<file path="src/rtl/easyaxi_slv_wr_ctrl_pkg.sv">
// easyaxi_slv_wr_ctrl_pkg: shared AXI widths, burst/resp encodings and slave write FSM states.
package easyaxi_slv_wr_ctrl_pkg;
   localparam int AXI_ID_W    = 4;
   localparam int AXI_ADDR_W  = 32;
   localparam int AXI_LEN_W   = 8;
   localparam int AXI_SIZE_W  = 3;
   localparam int AXI_BURST_W = 2;
   localparam int AXI_USER_W  = 4;
   localparam int AXI_DATA_W  = 64;
   localparam int AXI_RESP_W  = 2;
   typedef enum logic [1:0] {BURST_FIXED = 2'd0, BURST_INCR = 2'd1, BURST_WRAP = 2'd2} burst_e;
   typedef enum logic [1:0] {RESP_OKAY = 2'd0, RESP_SLVERR = 2'd2} resp_e;
   typedef enum logic [1:0] {IDLE = 2'd0, WDATA = 2'd1, BRESP = 2'd2} state_e;
endpackage

</file>
<file path="src/rtl/easyaxi_slv_wr_ctrl_if.sv">
// easyaxi_slv_wr_ctrl_if: AXI AW/W/B channel bundle with master and slave views.
interface easyaxi_slv_wr_ctrl_if
   import easyaxi_slv_wr_ctrl_pkg::*;
#(
   parameter int ID_W    = AXI_ID_W,
   parameter int ADDR_W  = AXI_ADDR_W,
   parameter int LEN_W   = AXI_LEN_W,
   parameter int SIZE_W  = AXI_SIZE_W,
   parameter int BURST_W = AXI_BURST_W,
   parameter int USER_W  = AXI_USER_W,
   parameter int DATA_W  = AXI_DATA_W
);
   logic                  awvalid, awready;
   logic [ID_W-1:0]       awid;
   logic [ADDR_W-1:0]     awaddr;
   logic [LEN_W-1:0]      awlen;
   logic [SIZE_W-1:0]     awsize;
   logic [BURST_W-1:0]    awburst;
   logic [USER_W-1:0]     awuser;
   logic                  wvalid, wready, wlast;
   logic [DATA_W-1:0]     wdata;
   logic [DATA_W/8-1:0]   wstrb;
   logic [USER_W-1:0]     wuser;
   logic                  bvalid, bready;
   logic [ID_W-1:0]       bid;
   logic [AXI_RESP_W-1:0] bresp;
   logic [USER_W-1:0]     buser;
   modport mst (
      output awvalid, awid, awaddr, awlen, awsize, awburst, awuser,
      output wvalid, wdata, wstrb, wlast, wuser, bready,
      input  awready, wready, bvalid, bid, bresp, buser
   );
   modport slv (
      input  awvalid, awid, awaddr, awlen, awsize, awburst, awuser,
      input  wvalid, wdata, wstrb, wlast, wuser, bready,
      output awready, wready, bvalid, bid, bresp, buser
   );
endinterface

</file>
<file path="src/rtl/easyaxi_axi_addr_gen.sv">
// easyaxi_axi_addr_gen: combinational next-beat address for FIXED/INCR/WRAP bursts.
module easyaxi_axi_addr_gen
   import easyaxi_slv_wr_ctrl_pkg::*;
#(
   parameter int ADDR_W  = AXI_ADDR_W,
   parameter int LEN_W   = AXI_LEN_W,
   parameter int SIZE_W  = AXI_SIZE_W,
   parameter int BURST_W = AXI_BURST_W
) (
   input  logic [ADDR_W-1:0]  addr,
   input  logic [SIZE_W-1:0]  size,
   input  logic [LEN_W-1:0]   len,
   input  logic [BURST_W-1:0] burst,
   output logic [ADDR_W-1:0]  next_addr
);
   logic [ADDR_W-1:0] inc, mask;
   assign inc  = ADDR_W'(1) << size;
   // wrap boundary is (len+1)*inc, always a power of two for legal WRAP lengths
   assign mask = ((ADDR_W'(len) + ADDR_W'(1)) << size) - ADDR_W'(1);
   always_comb
      next_addr = burst == BURST_FIXED ? addr :
                  burst == BURST_WRAP  ? (addr & ~mask) | ((addr + inc) & mask) : addr + inc;
endmodule

</file>
<file path="src/rtl/easyaxi_slv_wr_ctrl.sv">
// easyaxi_slv_wr_ctrl: AXI slave write controller with flop memory and debug read port.
// EASYAXI_SLV_WR_STRB_EN: honour wstrb per byte lane; otherwise every written beat stores the full word.
module easyaxi_slv_wr_ctrl
   import easyaxi_slv_wr_ctrl_pkg::*;
#(
   parameter int ID_W      = AXI_ID_W,
   parameter int ADDR_W    = AXI_ADDR_W,
   parameter int LEN_W     = AXI_LEN_W,
   parameter int SIZE_W    = AXI_SIZE_W,
   parameter int BURST_W   = AXI_BURST_W,
   parameter int USER_W    = AXI_USER_W,
   parameter int DATA_W    = AXI_DATA_W,
   parameter int MEM_DEPTH = 16
) (
   input  logic                         clk,
   input  logic                         rst_n,
   easyaxi_slv_wr_ctrl_if.slv           axi,
   input  logic [$clog2(MEM_DEPTH)-1:0] dbg_raddr,
   output logic [DATA_W-1:0]            dbg_rdata
);
   localparam int BYTES = DATA_W / 8;
   localparam int OFF   = $clog2(BYTES);
   localparam int IDX_W = $clog2(MEM_DEPTH);
   state_e             state;
   logic               init, err, aw_hs, w_hs, b_hs, in_range, wr_en, cfg_err, last_ok;
   logic [LEN_W-1:0]   beat_cnt, len;
   logic [ADDR_W-1:0]  addr, next_addr;
   logic [SIZE_W-1:0]  size;
   logic [BURST_W-1:0] burst;
   logic [ID_W-1:0]    id;
   logic [USER_W-1:0]  user;
   logic [IDX_W-1:0]   widx;
   logic [DATA_W-1:0]  mem [MEM_DEPTH];
   assign axi.awready = state == IDLE && init;
   assign axi.wready  = state == WDATA;
   assign axi.bvalid  = state == BRESP;
   assign axi.bid     = id;
   assign axi.buser   = user;
   assign axi.bresp   = err ? RESP_SLVERR : RESP_OKAY;
   assign aw_hs    = axi.awvalid && axi.awready;
   assign w_hs     = axi.wvalid && axi.wready;
   assign b_hs     = axi.bvalid && axi.bready;
   assign in_range = addr < ADDR_W'(MEM_DEPTH * BYTES);
   assign widx     = addr[OFF +: IDX_W];
   assign wr_en    = w_hs && in_range && !err && beat_cnt <= len;
   assign last_ok  = axi.wlast == (beat_cnt == len);
   assign cfg_err  = axi.awsize > SIZE_W'(OFF) || axi.awburst == BURST_W'(3) ||
                     (axi.awburst == BURST_WRAP && !(axi.awlen inside {LEN_W'(1), LEN_W'(3), LEN_W'(7), LEN_W'(15)}));
   assign dbg_rdata = mem[dbg_raddr];
   easyaxi_axi_addr_gen #(.ADDR_W(ADDR_W), .LEN_W(LEN_W), .SIZE_W(SIZE_W), .BURST_W(BURST_W)) u_addr_gen (
      .addr(addr), .size(size), .len(len), .burst(burst), .next_addr(next_addr)
   );
   always_ff @(posedge clk or negedge rst_n)
      if (!rst_n) begin
         state    <= IDLE;
         init     <= 1'b0;
         err      <= 1'b0;
         beat_cnt <= '0;
         len      <= '0;
         addr     <= '0;
         size     <= '0;
         burst    <= '0;
         id       <= '0;
         user     <= '0;
      end else begin
         init <= 1'b1;
         case (state)
            IDLE: if (aw_hs) begin
               state    <= WDATA;
               id       <= axi.awid;
               addr     <= axi.awaddr;
               len      <= axi.awlen;
               size     <= axi.awsize;
               burst    <= axi.awburst;
               user     <= axi.awuser;
               beat_cnt <= '0;
               err      <= cfg_err;
            end
            WDATA: if (w_hs) begin
               addr <= next_addr;
               err  <= err | !in_range | !last_ok;
               if (~&beat_cnt) beat_cnt <= beat_cnt + LEN_W'(1);
               if (axi.wlast) state <= BRESP;
            end
            BRESP: if (b_hs) state <= IDLE;
            default: state <= IDLE;
         endcase
      end
   always_ff @(posedge clk or negedge rst_n)
      if (!rst_n) begin
         for (int i = 0; i < MEM_DEPTH; i++) mem[i] <= '0;
      end else if (wr_en) begin
`ifdef EASYAXI_SLV_WR_STRB_EN
         for (int b = 0; b < BYTES; b++) if (axi.wstrb[b]) mem[widx][b*8 +: 8] <= axi.wdata[b*8 +: 8];
`else
         mem[widx] <= axi.wdata;
`endif
      end
endmodule

</file>
<file path="src/flat_wrapper.sv">
// flat-port wrapper written by rule: the top's interface ports become plain ports
module easyaxi_slv_wr_ctrl_flat import easyaxi_slv_wr_ctrl_pkg::*;
#(
   parameter int ID_W      = AXI_ID_W,
   parameter int ADDR_W    = AXI_ADDR_W,
   parameter int LEN_W     = AXI_LEN_W,
   parameter int SIZE_W    = AXI_SIZE_W,
   parameter int BURST_W   = AXI_BURST_W,
   parameter int USER_W    = AXI_USER_W,
   parameter int DATA_W    = AXI_DATA_W,
   parameter int MEM_DEPTH = 16
)
  (clk, rst_n, dbg_raddr, dbg_rdata, axi_awvalid, axi_awid, axi_awaddr, axi_awlen, axi_awsize, axi_awburst, axi_awuser, axi_wvalid, axi_wdata, axi_wstrb, axi_wlast, axi_wuser, axi_bready, axi_awready, axi_wready, axi_bvalid, axi_bid, axi_bresp, axi_buser);
  easyaxi_slv_wr_ctrl_if #(.ID_W(ID_W), .ADDR_W(ADDR_W), .LEN_W(LEN_W), .SIZE_W(SIZE_W), .BURST_W(BURST_W), .USER_W(USER_W), .DATA_W(DATA_W)) axi_i ();
  input  logic clk;
  input  logic rst_n;
  input  logic [$clog2(MEM_DEPTH)-1:0] dbg_raddr;
  output logic [DATA_W-1:0] dbg_rdata;
  input wire logic [$bits(axi_i.awvalid)-1:0] axi_awvalid;
  input wire logic [$bits(axi_i.awid)-1:0] axi_awid;
  input wire logic [$bits(axi_i.awaddr)-1:0] axi_awaddr;
  input wire logic [$bits(axi_i.awlen)-1:0] axi_awlen;
  input wire logic [$bits(axi_i.awsize)-1:0] axi_awsize;
  input wire logic [$bits(axi_i.awburst)-1:0] axi_awburst;
  input wire logic [$bits(axi_i.awuser)-1:0] axi_awuser;
  input wire logic [$bits(axi_i.wvalid)-1:0] axi_wvalid;
  input wire logic [$bits(axi_i.wdata)-1:0] axi_wdata;
  input wire logic [$bits(axi_i.wstrb)-1:0] axi_wstrb;
  input wire logic [$bits(axi_i.wlast)-1:0] axi_wlast;
  input wire logic [$bits(axi_i.wuser)-1:0] axi_wuser;
  input wire logic [$bits(axi_i.bready)-1:0] axi_bready;
  output wire logic [$bits(axi_i.awready)-1:0] axi_awready;
  output wire logic [$bits(axi_i.wready)-1:0] axi_wready;
  output wire logic [$bits(axi_i.bvalid)-1:0] axi_bvalid;
  output wire logic [$bits(axi_i.bid)-1:0] axi_bid;
  output wire logic [$bits(axi_i.bresp)-1:0] axi_bresp;
  output wire logic [$bits(axi_i.buser)-1:0] axi_buser;
  assign axi_i.awvalid = axi_awvalid;
  assign axi_i.awid = axi_awid;
  assign axi_i.awaddr = axi_awaddr;
  assign axi_i.awlen = axi_awlen;
  assign axi_i.awsize = axi_awsize;
  assign axi_i.awburst = axi_awburst;
  assign axi_i.awuser = axi_awuser;
  assign axi_i.wvalid = axi_wvalid;
  assign axi_i.wdata = axi_wdata;
  assign axi_i.wstrb = axi_wstrb;
  assign axi_i.wlast = axi_wlast;
  assign axi_i.wuser = axi_wuser;
  assign axi_i.bready = axi_bready;
  assign axi_awready = axi_i.awready;
  assign axi_wready = axi_i.wready;
  assign axi_bvalid = axi_i.bvalid;
  assign axi_bid = axi_i.bid;
  assign axi_bresp = axi_i.bresp;
  assign axi_buser = axi_i.buser;
  easyaxi_slv_wr_ctrl #(.ID_W(ID_W), .ADDR_W(ADDR_W), .LEN_W(LEN_W), .SIZE_W(SIZE_W), .BURST_W(BURST_W), .USER_W(USER_W), .DATA_W(DATA_W), .MEM_DEPTH(MEM_DEPTH)) u_core (.clk(clk), .rst_n(rst_n), .axi(axi_i), .dbg_raddr(dbg_raddr), .dbg_rdata(dbg_rdata));
endmodule
</file>
<file path="config.mk">
export PLATFORM = ihp-sg13g2
export DESIGN_NAME = easyaxi_slv_wr_ctrl_flat
export DESIGN_NICKNAME = d
export VERILOG_FILES = /design/src/rtl/easyaxi_slv_wr_ctrl_pkg.sv /design/src/rtl/easyaxi_slv_wr_ctrl_if.sv /design/src/rtl/easyaxi_axi_addr_gen.sv /design/src/rtl/easyaxi_slv_wr_ctrl.sv /design/src/flat_wrapper.sv
export SDC_FILE = /design/constraint.sdc
export NUM_CORES = 1
export LEC_CHECK = 0
export BUFFER_PORTS_ARGS = -buffer_cell sg13g2_buf_4
export CAP_MARGIN = 20
export CELL_PAD_IN_SITES_DETAIL_PLACEMENT = 0
export CELL_PAD_IN_SITES_GLOBAL_PLACEMENT = 1
export CORE_ASPECT_RATIO = 2
export CORE_MARGIN = 30
export CORE_UTILIZATION = 48
export DETAILED_ROUTE_END_ITERATION = 12
export PLACE_DENSITY = 0.8
export SLEW_MARGIN = 10
export SYNTH_ARGS = -nofsm -noshare
export SYNTH_HDL_FRONTEND = slang
export SYNTH_SLANG_ARGS = --single-unit
</file>
<file path="constraint.sdc">
create_clock -name clk -period 2.15 [get_ports clk]
set_input_delay 0 -clock clk [delete_from_list [all_inputs] [get_ports clk]]
set_output_delay 0 -clock clk [all_outputs]
set_load 0.02 [all_outputs]
</file>
* After elaboration in Yosys (flattened, before gate mapping) *
Index checks and enable logic that the tools add are counted.

word-level totals
  memories kept = 0
  RAM bits = 0
  output and inout bits = 77
  latch bits = 0
  ROM bits = 0
  register bits = 1089

operators by class
  eq/ne operators = 17
  bitwise logic cells = 8
  shift operators = 2
  add/subtract/negate cells = 4
  magnitude comparators = 6
  div/mod/pow operators = 0
  reduce and logical (&&, ||, !) cells = 25
  muxes and demuxes = 24
  multiply operators = 0

operator list
  operator                                                   number
  bitwise mux 1024 bit                                       1
  binary-select mux 64 bit (select 4 bit)                    1
  demux 64 bit (select 4 bit)                                1
  2-to-1 mux 64 bit                                          3
  2-to-1 mux 32 bit                                          4
  AND 32 bit                                                 2
  one-hot mux 32 bit (2 select lines)                        1
  adder 32 bit                                               1
  < comparator 32 x 8 -> 1 bit (second input constant)       1
  NOT 32 bit                                                 1
  OR 32 bit                                                  1
  << shifter 1 x 3 -> 32 bit (first input constant)          1
  << shifter 9 x 3 -> 32 bit                                 1
  subtractor 32 x 1 -> 32 bit (second input constant)        1
  2-to-1 mux 8 bit                                           3
  one-hot mux 8 bit (2 select lines)                         1
  AND reduction 4 bit                                        3
  greater-or-equal comparator 5 bit (second input constant)  2
  2-to-1 mux 2 bit                                           5
  inequality test 2 bit (second input constant)              5
  NOT 4 -> 5 bit                                             2
  adder 8 x 1 -> 9 bit (second input constant)               1
  logical AND 1 bit                                          9
  adder 8 x 1 -> 8 bit (second input constant)               1
  24 further kinds                                           34

* Longest topological paths before layout *
Gate-level depths: netlist of run 1.

  word-level depth = 10
  depth in mapped cells = 16

* By module *
A second synthesis of run 1 with hierarchy kept.

unflattened totals
  cells, all modules = 3359
  area, all modules = 96358.9 µm²

by module, submodules not included
  module                cells an instance  area each (µm²)  seq. area each (µm²)  instances
  easyaxi_slv_wr_ctrl   3055               93198.4          53348.8               1
  easyaxi_axi_addr_gen  304                3160.5           0.0                   1

* Worst setup path after synthesis of run 1 *
Ideal clock, no wire load.

  path kind = flip-flop to flip-flop
  start point = register u_core.len[0]
  end point = register u_core.addr[14]
  setup slack = 0.136 ns
  arrival time = 1.876 ns
  cell stages (with the launch flop) = 16
  required time = 2.012 ns
  setup time = 0.138 ns
  cells stage by stage = dfrbpq_1 > buf_16 > and4_2 > buf_8 > and3_1 > buf_1 > or4_1 > o21ai_1 > or4_1 > buf_8 > nor4_2 > nand3_1 > buf_4 > a221oi_1 > a21oi_1 > a221oi_1

between the ends
  word-level cells in the longest chain between the ends = 10
  elaborated cells between the ends (all ways) = 11
  classes of those cells = 2 x add/sub; 1 x shift; 4 x mux; 4 x bitwise

ends and longest elaborated chain
  item                                   line                        source
  start: declaration                     easyaxi_slv_wr_ctrl.sv:26   logic [LEN_W-1:0] beat_cnt, len;
  start signal: assignment               easyaxi_slv_wr_ctrl.sv:72   len <= axi.awlen;
  adder 8 x 1 -> 9 bit *                 easyaxi_axi_addr_gen.sv:19  assign mask = ((ADDR_W'(len) + ADDR_W'(1)) << size) - ADDR_W'(1);
  << shifter 9 x 3 -> 32 bit *           easyaxi_axi_addr_gen.sv:19
  subtractor 32 x 1 -> 32 bit *          easyaxi_axi_addr_gen.sv:19
  NOT 32 bit                             easyaxi_axi_addr_gen.sv:22  burst == BURST_WRAP ? (addr & ~mask) | ((addr + inc) & mask) : addr + inc;
  AND 32 bit                             easyaxi_axi_addr_gen.sv:22
  OR 32 bit *                            easyaxi_axi_addr_gen.sv:22
  2-to-1 mux 32 bit *                    easyaxi_axi_addr_gen.sv:22
  2-to-1 mux 32 bit *                    easyaxi_axi_addr_gen.sv:21  next_addr = burst == BURST_FIXED ? addr :
  2-to-1 mux 32 bit *                    easyaxi_slv_wr_ctrl.sv:79   WDATA: if (w_hs) begin
  one-hot mux 32 bit (2 select lines) *  easyaxi_slv_wr_ctrl.sv:67   case (state)
  end signal: assignment                 easyaxi_slv_wr_ctrl.sv:71   addr <= axi.awaddr;
  end signal: assignment                 easyaxi_slv_wr_ctrl.sv:80   addr <= next_addr;
  end: declaration                       easyaxi_slv_wr_ctrl.sv:27   logic [ADDR_W-1:0] addr, next_addr;

Every way passes the cells marked *; elsewhere a longest branch is shown, timed or not. The select of a mux whose other input is x is not followed.
A chain may end at the register's enable or synchronous reset.

* Final worst setup path of run 1 *
  start point = register u_core.beat_cnt[0]
  end point = register u_core.mem[628] in the netlist's numbering

between the ends
  word-level cells in the longest chain between the ends = 2

ends and longest elaborated chain
  item                            line                       source
  start: declaration              easyaxi_slv_wr_ctrl.sv:26
  start signal: assignment        easyaxi_slv_wr_ctrl.sv:82  if (~&beat_cnt) beat_cnt <= beat_cnt + LEN_W'(1);
  less-or-equal comparator 8 bit  easyaxi_slv_wr_ctrl.sv:45  assign wr_en = w_hs && in_range && !err && beat_cnt <= len;
  logical AND 1 bit               easyaxi_slv_wr_ctrl.sv:45
  end signal: indexed assignment  easyaxi_slv_wr_ctrl.sv:96  mem[widx] <= axi.wdata;
  end: declaration                easyaxi_slv_wr_ctrl.sv:33  logic [DATA_W-1:0] mem [MEM_DEPTH];

Every way passes these cells.

==> flow_metrics.env, run 1 <==
export IMPL_status="finished, violations left"
export IMPL_violations="fanout limit, setup timing"
export IMPL_crit_family="compound AO/OA/AOI/OAI gates"
export IMPL_worst_slew_pin_slew_ns=0.5173
export IMPL_synth_cell_types=47
export IMPL_layout_commonest_cell="dfrbpq_1"
export IMPL_final_cell_mix="dfrbpq_1 (1,083), mux2_1 (1,044), buf_1 (576)"
export IMPL_routedWlPerCell_um=44.08
export IMPL_post_dp_hpwl_um=150100
export IMPL_critPathKind="flop to flop"
export IMPL_crit_fanout=8
export IMPL_drv_fanout=1
export IMPL_drt_iter0_markers=1815
export IMPL_num_rows=167
export IMPL_yosys_area_top_type="dfrbpq_1"
export IMPL_antenna_found_initial=3
export IMPL_ys_warn_count=1
export IMPL_hold_violations=0
export IMPL_antenna_left=0
export IMPL_slew_violations=0
export IMPL_vias_per_cell=7.292
export IMPL_crit_top_cell="buf_16"
export IMPL_drive_gt1_share_pct=18.22
export IMPL_layout_setup_ws_ns=-0.02479
export IMPL_track_usage_pct=9.799
export IMPL_dr_total_vias=33310
export IMPL_hp_class="input pin to flop"
export IMPL_power_density_nw_per_um2=465.7
export IMPL_gr_total_overflow=0
export IMPL_grt_pass1_vias=35420
export IMPL_synth_area_top_cells="dfrbpq_1 (55%), mux2_1 (20%), mux4_1 (13%)"
export IMPL_critPathRequiredTime_ns=2.47
export IMPL_core_area_um2=199700
export IMPL_finalCritPeriodShare_pct=101.2
export IMPL_crit_path_start_kind="flop"
export IMPL_drcViolationCount=0
export IMPL_syn_area_um2=96220
export IMPL_hold_ws_ns=0.08857
export IMPL_dp_slack_ns=-0.1390
export IMPL_final_cells=4568
export IMPL_port_buffers=202
export IMPL_ys_flop_type="dfrbpq_1"
export IMPL_synth_top_area_share_pct=55.45
export IMPL_fin_skew_ns=0.03294
export IMPL_die_x_um=376.6
export IMPL_clk_latency_ns=0.44
export IMPL_drt_pass1_iterations=5
export IMPL_taps=0
export IMPL_cpPeakStageDelay_ns=0.20
export IMPL_clockBufferDepth=4
export IMPL_gp_congestion=0.5199
export IMPL_total_power_w=0.05499
export IMPL_grt_pass1_wl_um=294000
export IMPL_numPlacedInstances=4141
export IMPL_arrival_ns=2.49
export IMPL_p_leak_nw=6265
export IMPL_yosysSeqAreaShare_pct=55.45
export IMPL_synth_area_per_cell_um2=27.22
export IMPL_grt_setup_unrepaired="yes"
export IMPL_syn_nets=3674
export IMPL_numCtsBuffers=186
export IMPL_wl_um=201400
export IMPL_cts_sinks=1089
export IMPL_vdd_drop_max_mv=9.188
export IMPL_ys_ff_latch=1089
export IMPL_die_area_um2=261000
export IMPL_fmax_ghz=0.4598
export IMPL_area_growth_syn_to_layout_pct=22.73
export IMPL_cts_root_buf="buf_16"
export IMPL_pin_count=216
export IMPL_path_buf_inv=7
export IMPL_slew_headroom_pct=79.37
export IMPL_cts_tree="done"
export IMPL_setup_viol=7
export IMPL_min_period_ns=2.175
export IMPL_grt_start_max_net_pins=17
export IMPL_worst_setup_path_end_kind="flop"
export IMPL_clk_pin_slew_ns=0.02
export IMPL_crit_slowest_cell="or4_1"
export IMPL_fp_dieH_um=693.2
export IMPL_path_cells="buf_1 -> nand2b_1 -> a21oi_1 -> o21ai_1 -> a21o_1 -> a22oi_1 -> o21ai_1 -> a21o_2 -> or4_1 -> buf_2 -> nor4_2 -> buf_1 -> buf_2 -> buf_16 -> buf_16 -> buf_16 -> mux2_1"
export IMPL_postSynthCellCount=3535
export IMPL_htree_levels=5
export IMPL_nNetsFinal=4697
export IMPL_cap_viol_max_count=0
export IMPL_start_util_pct=48.18
-- tightest hold or removal path: stages --
cell and delay, ns:
buf_4 0.06, nand2_1 0.03, a21oi_1 0.13, buf_1 0.13
nand3_1 0.06, a21oi_1 0.06
-- cell type report --
class / count / area [um2]
flip-flops and latches: 1089 / 53360
inverters: 38 / 223.2
clock inverters: 1 / 5.443
multi-input cells: 1958 / 37230
repair buffers: 1283 / 18350
diodes: 1 / 5.443
tie cells: 2 / 14.52
fillers: 8998 / 81600
clock buffers: 196 / 8891
-- final timing paths --
kind	start	endpoint	slack (ns)	depth (start not counted)
setup / recovery	u_core.beat_cnt[0]$_DFFE_PN0P_	u_core.mem[628]$_DFFE_PN0P_	-0.02	17
hold / removal	axi_awvalid	u_core.beat_cnt[7]$_DFFE_PN0P_	0.09	6
setup reg to reg	u_core.beat_cnt[0]$_DFFE_PN0P_	u_core.mem[628]$_DFFE_PN0P_	-0.02	17
hold reg to reg	u_core.mem[282]$_DFFE_PN0P_	u_core.mem[282]$_DFFE_PN0P_	0.31	1
max in group asynchronous	rst_n	u_core.mem[2]$_DFFE_PN0P_	0.95	7
min in group asynchronous	rst_n	u_core.mem[762]$_DFFE_PN0P_	0.43	3
-- routing by layer --
metal / GRT usage, % / wire length (um) / vias up
Metal5: 0 / 43 / -
Metal4: 0.1596 / 4831 / 6
Metal3: 14.39 / 81870 / 692
Metal2: 25.75 / 114600 / 16270
Metal1: - / - / 16350
-- synthesized netlist by cell type (all sizes together), types with 18 or more instances --
cell type / count
nor2: 55
inv: 38
nand2: 69
dfrbpq: 1089
nor4: 28
o21ai: 100
nand3: 41
a22oi: 20
mux2: 1045
buf: 448
nand4: 27
mux4: 321
a21oi: 57
a21o: 18
nor3: 38
nand2b: 24
-- kinds of logic (layout without fill, tap and decap cells) --
family / count (synthesis) / after routing / synth area share, %
AO/OA/AOI/OAI: 209 / 209 / 2.160
XOR/XNOR: 21 / 21 / 0.3168
buffers and inverters: 486 / 1518 / 6.027
flip-flops: 1089 / 1089 / 55.45
multiplexers: 1366 / 1366 / 32.42
other: 2 / 3 / 0.01509
AND/OR/NAND/NOR: 362 / 362 / 3.613
-- sequential cells by signal, indices dropped and copies added (netlist names) --
register / flops
u_core.size: 3
u_core.err: 1
u_core.beat_cnt: 8
u_core.addr: 32
u_core.mem: 1024
u_core.axi.bid: 4
u_core.state: 2
u_core.len: 8
u_core.burst: 2
u_core.init: 1
u_core.axi.buser: 4
-- through the flow --
step	TNS (ns)	area [um2]	util (%)
after floorplan	0	96220	-
after global placement	-54.89	103700	51.93
after detailed placement	-16.02	103700	51.93
after CTS	-0.9061	115600	57.89
after global routing	-31.55	118100	59.13
final	-0.1340	118100	59.14
-- repair_timing --
| item | CTS | global route |
|---|---|---|
| pin swaps | 13 | 31 |
| hold endpoints to repair | 858 | 2 |
| gates resized for setup | 43 | 179 |
| setup buffers | 44 | 57 |
| hold buffers | 133 | 2 |
| cloned | 0 | 0 |
| endpoints found under the setup margin | 684 | 678 |
-- power breakdown --
part	total, W	switching (W)	internal [W]
clock	0.0197	0.00642	0.0133
combinational	0.00651	0.00351	0.00299
sequential	0.0288	0.000431	0.0284
total	0.0550	0.0104	0.0446
(Power assumes the default switching activity.)
==> inputs of run 2 (changes only) <==
--- a/config.mk
+++ b/config.mk
@@ -16,3 +16,3 @@
 export PLACE_DENSITY = 0.8
-export SLEW_MARGIN = 10
+export SLEW_MARGIN = 20
 export SYNTH_ARGS = -nofsm -noshare
==> constraint.sdc (replaced) <==
create_clock -name clk -period 2.15 [get_ports clk]
set_input_delay 0.1075 -clock clk [delete_from_list [all_inputs] [get_ports clk]]
set_output_delay 0.1075 -clock clk [all_outputs]
set_load 0.02 [all_outputs]
==> flow_metrics.env, run 2 (synthesis gave the netlist of run 1 again) <==
export IMPL_gp_congestion=0.5235
export IMPL_drive_gt1_share_pct=18.06
export IMPL_finalCritPeriodShare_pct=99.24
export IMPL_routedWlPerCell_um=44.74
export IMPL_area_growth_syn_to_layout_pct=21.98
export IMPL_critPathKind="flop to flop"
export IMPL_post_dp_hpwl_um=151400
export IMPL_fp_dieH_um=693.2
export IMPL_min_period_ns=2.134
export IMPL_slew_headroom_pct=82.63
export IMPL_crit_top_cell="buf_8"
export IMPL_grt_start_max_net_pins=17
export IMPL_num_rows=167
export IMPL_status="finished, violations left"
export IMPL_clk_pin_slew_ns=0.03
export IMPL_drv_fanout=1
export IMPL_largest_reg_flops=1024
export IMPL_violations="fanout limit"
export IMPL_fin_skew_ns=0.02605
export IMPL_design_area_um2=117400
export IMPL_worst_setup_path_end_kind="flop"
export IMPL_grt_pass1_vias=35150
export IMPL_die_x_um=376.6
export IMPL_hold_violations=0
export IMPL_path_cells="buf_1 -> inv_1 -> a221oi_1 -> a21o_1 -> a22oi_1 -> nor4_1 -> a21o_2 -> buf_1 -> buf_8 -> buf_4 -> nor3_2 -> buf_2 -> buf_2 -> buf_8 -> buf_8 -> mux2_1"
export IMPL_finish_utilization_pct=58.78
export IMPL_taps=0
export IMPL_cts_tree="done"
export IMPL_htree_levels=5
export IMPL_hp_class="input pin to flop"
export IMPL_p_leak_nw=6291
export IMPL_power_density_nw_per_um2=469.2
export IMPL_final_cell_mix="dfrbpq_1 (1,084), mux2_1 (1,044), buf_1 (566)"
export IMPL_drt_pass1_iterations=5
export IMPL_fillers=9079
export IMPL_worst_slew_pin_slew_ns=0.4357
export IMPL_numCtsBuffers=186
export IMPL_slew_violations=0
export IMPL_antenna_cells=0
export IMPL_post_dp_cell_area_um2=104400
export IMPL_antenna_left=0
export IMPL_setup_viol=0
export IMPL_arrival_ns=2.45
export IMPL_clockBufferDepth=4
export IMPL_drt_iter0_markers=2002
export IMPL_layout_commonest_cell="dfrbpq_1"
export IMPL_crit_fanout=8
export IMPL_cap_viol_max_count=0
export IMPL_clk_latency_ns=0.44
export IMPL_pin_count=216
export IMPL_cts_sinks=1089
export IMPL_crit_slowest_cell="dfrbpq_1"
export IMPL_track_usage_pct=9.841
export IMPL_die_area_um2=261000
export IMPL_drcViolationCount=0
export IMPL_total_power_w=0.05506
export IMPL_numPlacedInstances=4152
export IMPL_antenna_found_initial=1
export IMPL_grt_setup_unrepaired="yes"
export IMPL_wl_um=202400
export IMPL_vias_per_cell=7.315
export IMPL_nNetsFinal=4654
export IMPL_cpPeakStageDelay_ns=0.19
export IMPL_critPathRequiredTime_ns=2.46
export IMPL_gr_total_overflow=0
export IMPL_reg_top3="u_core.mem (1024), u_core.addr (32)"
export IMPL_fmax_ghz=0.4687
export IMPL_final_cells=4524
export IMPL_vdd_drop_max_mv=17.92
export IMPL_port_buffers=202
export IMPL_crit_path_start_kind="flop"
export IMPL_regMostFlops="u_core.mem"
export IMPL_dr_total_vias=33090
export IMPL_start_util_pct=48.18
export IMPL_grt_pass1_wl_um=294600
export IMPL_cts_root_buf="buf_16"
export IMPL_core_area_um2=199700
[run 2: layout make-up]
type | instances | area, um2 | area share [%]
sequential | 1089 | 53360 | 45.46
multi-input combinational | 1958 | 37260 | 31.75
timing repair buffer | 1240 | 17610 | 15.00
clock buffer | 196 | 8891 | 7.575
inverter | 38 | 223.2 | 0.1901
tie | 2 | 14.52 | 0.01237
clock inverter | 1 | 5.443 | 0.004638
[run 2: final timing paths]
path | startpoint | to | slack, ns | cells after the start
setup / recovery | u_core.beat_cnt[4]$_DFFE_PN0P_ | u_core.mem[410]$_DFFE_PN0P_ | 0.02 | 16
hold reg to reg | u_core.addr[16]$_DFFE_PN0P_ | u_core.addr[16]$_DFFE_PN0P_ | 0.30 | 2
setup reg to reg | u_core.beat_cnt[4]$_DFFE_PN0P_ | u_core.mem[410]$_DFFE_PN0P_ | 0.02 | 16
max in group asynchronous | rst_n | u_core.mem[421]$_DFFE_PN0P_ | 1.21 | 5
min in group asynchronous | rst_n | u_core.mem[484]$_DFFE_PN0P_ | 0.18 | 2
hold / removal | axi_awvalid | u_core.addr[31]$_DFFE_PN0P_ | 0.08 | 3
[run 2: per-stage QoR]
step	hold slack [ns]	worst slack [ns]	setup TNS, ns
after CTS	-0.1445	-0.03710	-0.7917
after global routing	0.01703	-0.1820	-49.27
final	0.08493	0.01642	0
after floorplan	0.2031	0.1362	0
after global placement	0.2735	-0.1559	-14.44
after detailed placement	0.2736	-0.1099	-14.76
[run 2: repair_timing]
action | 4_1_cts | 5_1_grt
endpoints found under the setup margin | 542 | 661
setup buffers | 4 | 52
pin swaps | 4 | 54
endpoints found under the hold margin | 630 | 3
hold buffers | 121 | 1
resized for setup | 25 | 117
[run 2: power breakdown]
group / internal, W / switching [W]
combinational: 0.00299 / 0.00358
clock: 0.0133 / 0.00640
sequential: 0.0284 / 0.000457
total: 0.0446 / 0.0104
[run 2: critical path, delay by kind of cell (launching register included)]
family | cells | cell delay, ns
multiplexers | 1 | 0.14
AO/OA/AOI/OAI | 4 | 0.61
buffers and inverters | 9 | 0.90
flip-flops | 1 | 0.19
AND/OR/NAND/NOR | 2 | 0.18
[run 2: layer usage]
layer	wire length [um]	up-vias	global-route usage (%)
Metal3	81660	604	14.18
Metal2	115700	16210	26.05
Metal4	4993	10	0.3112
Metal1	-	16270	-
Metal5	40	-	0
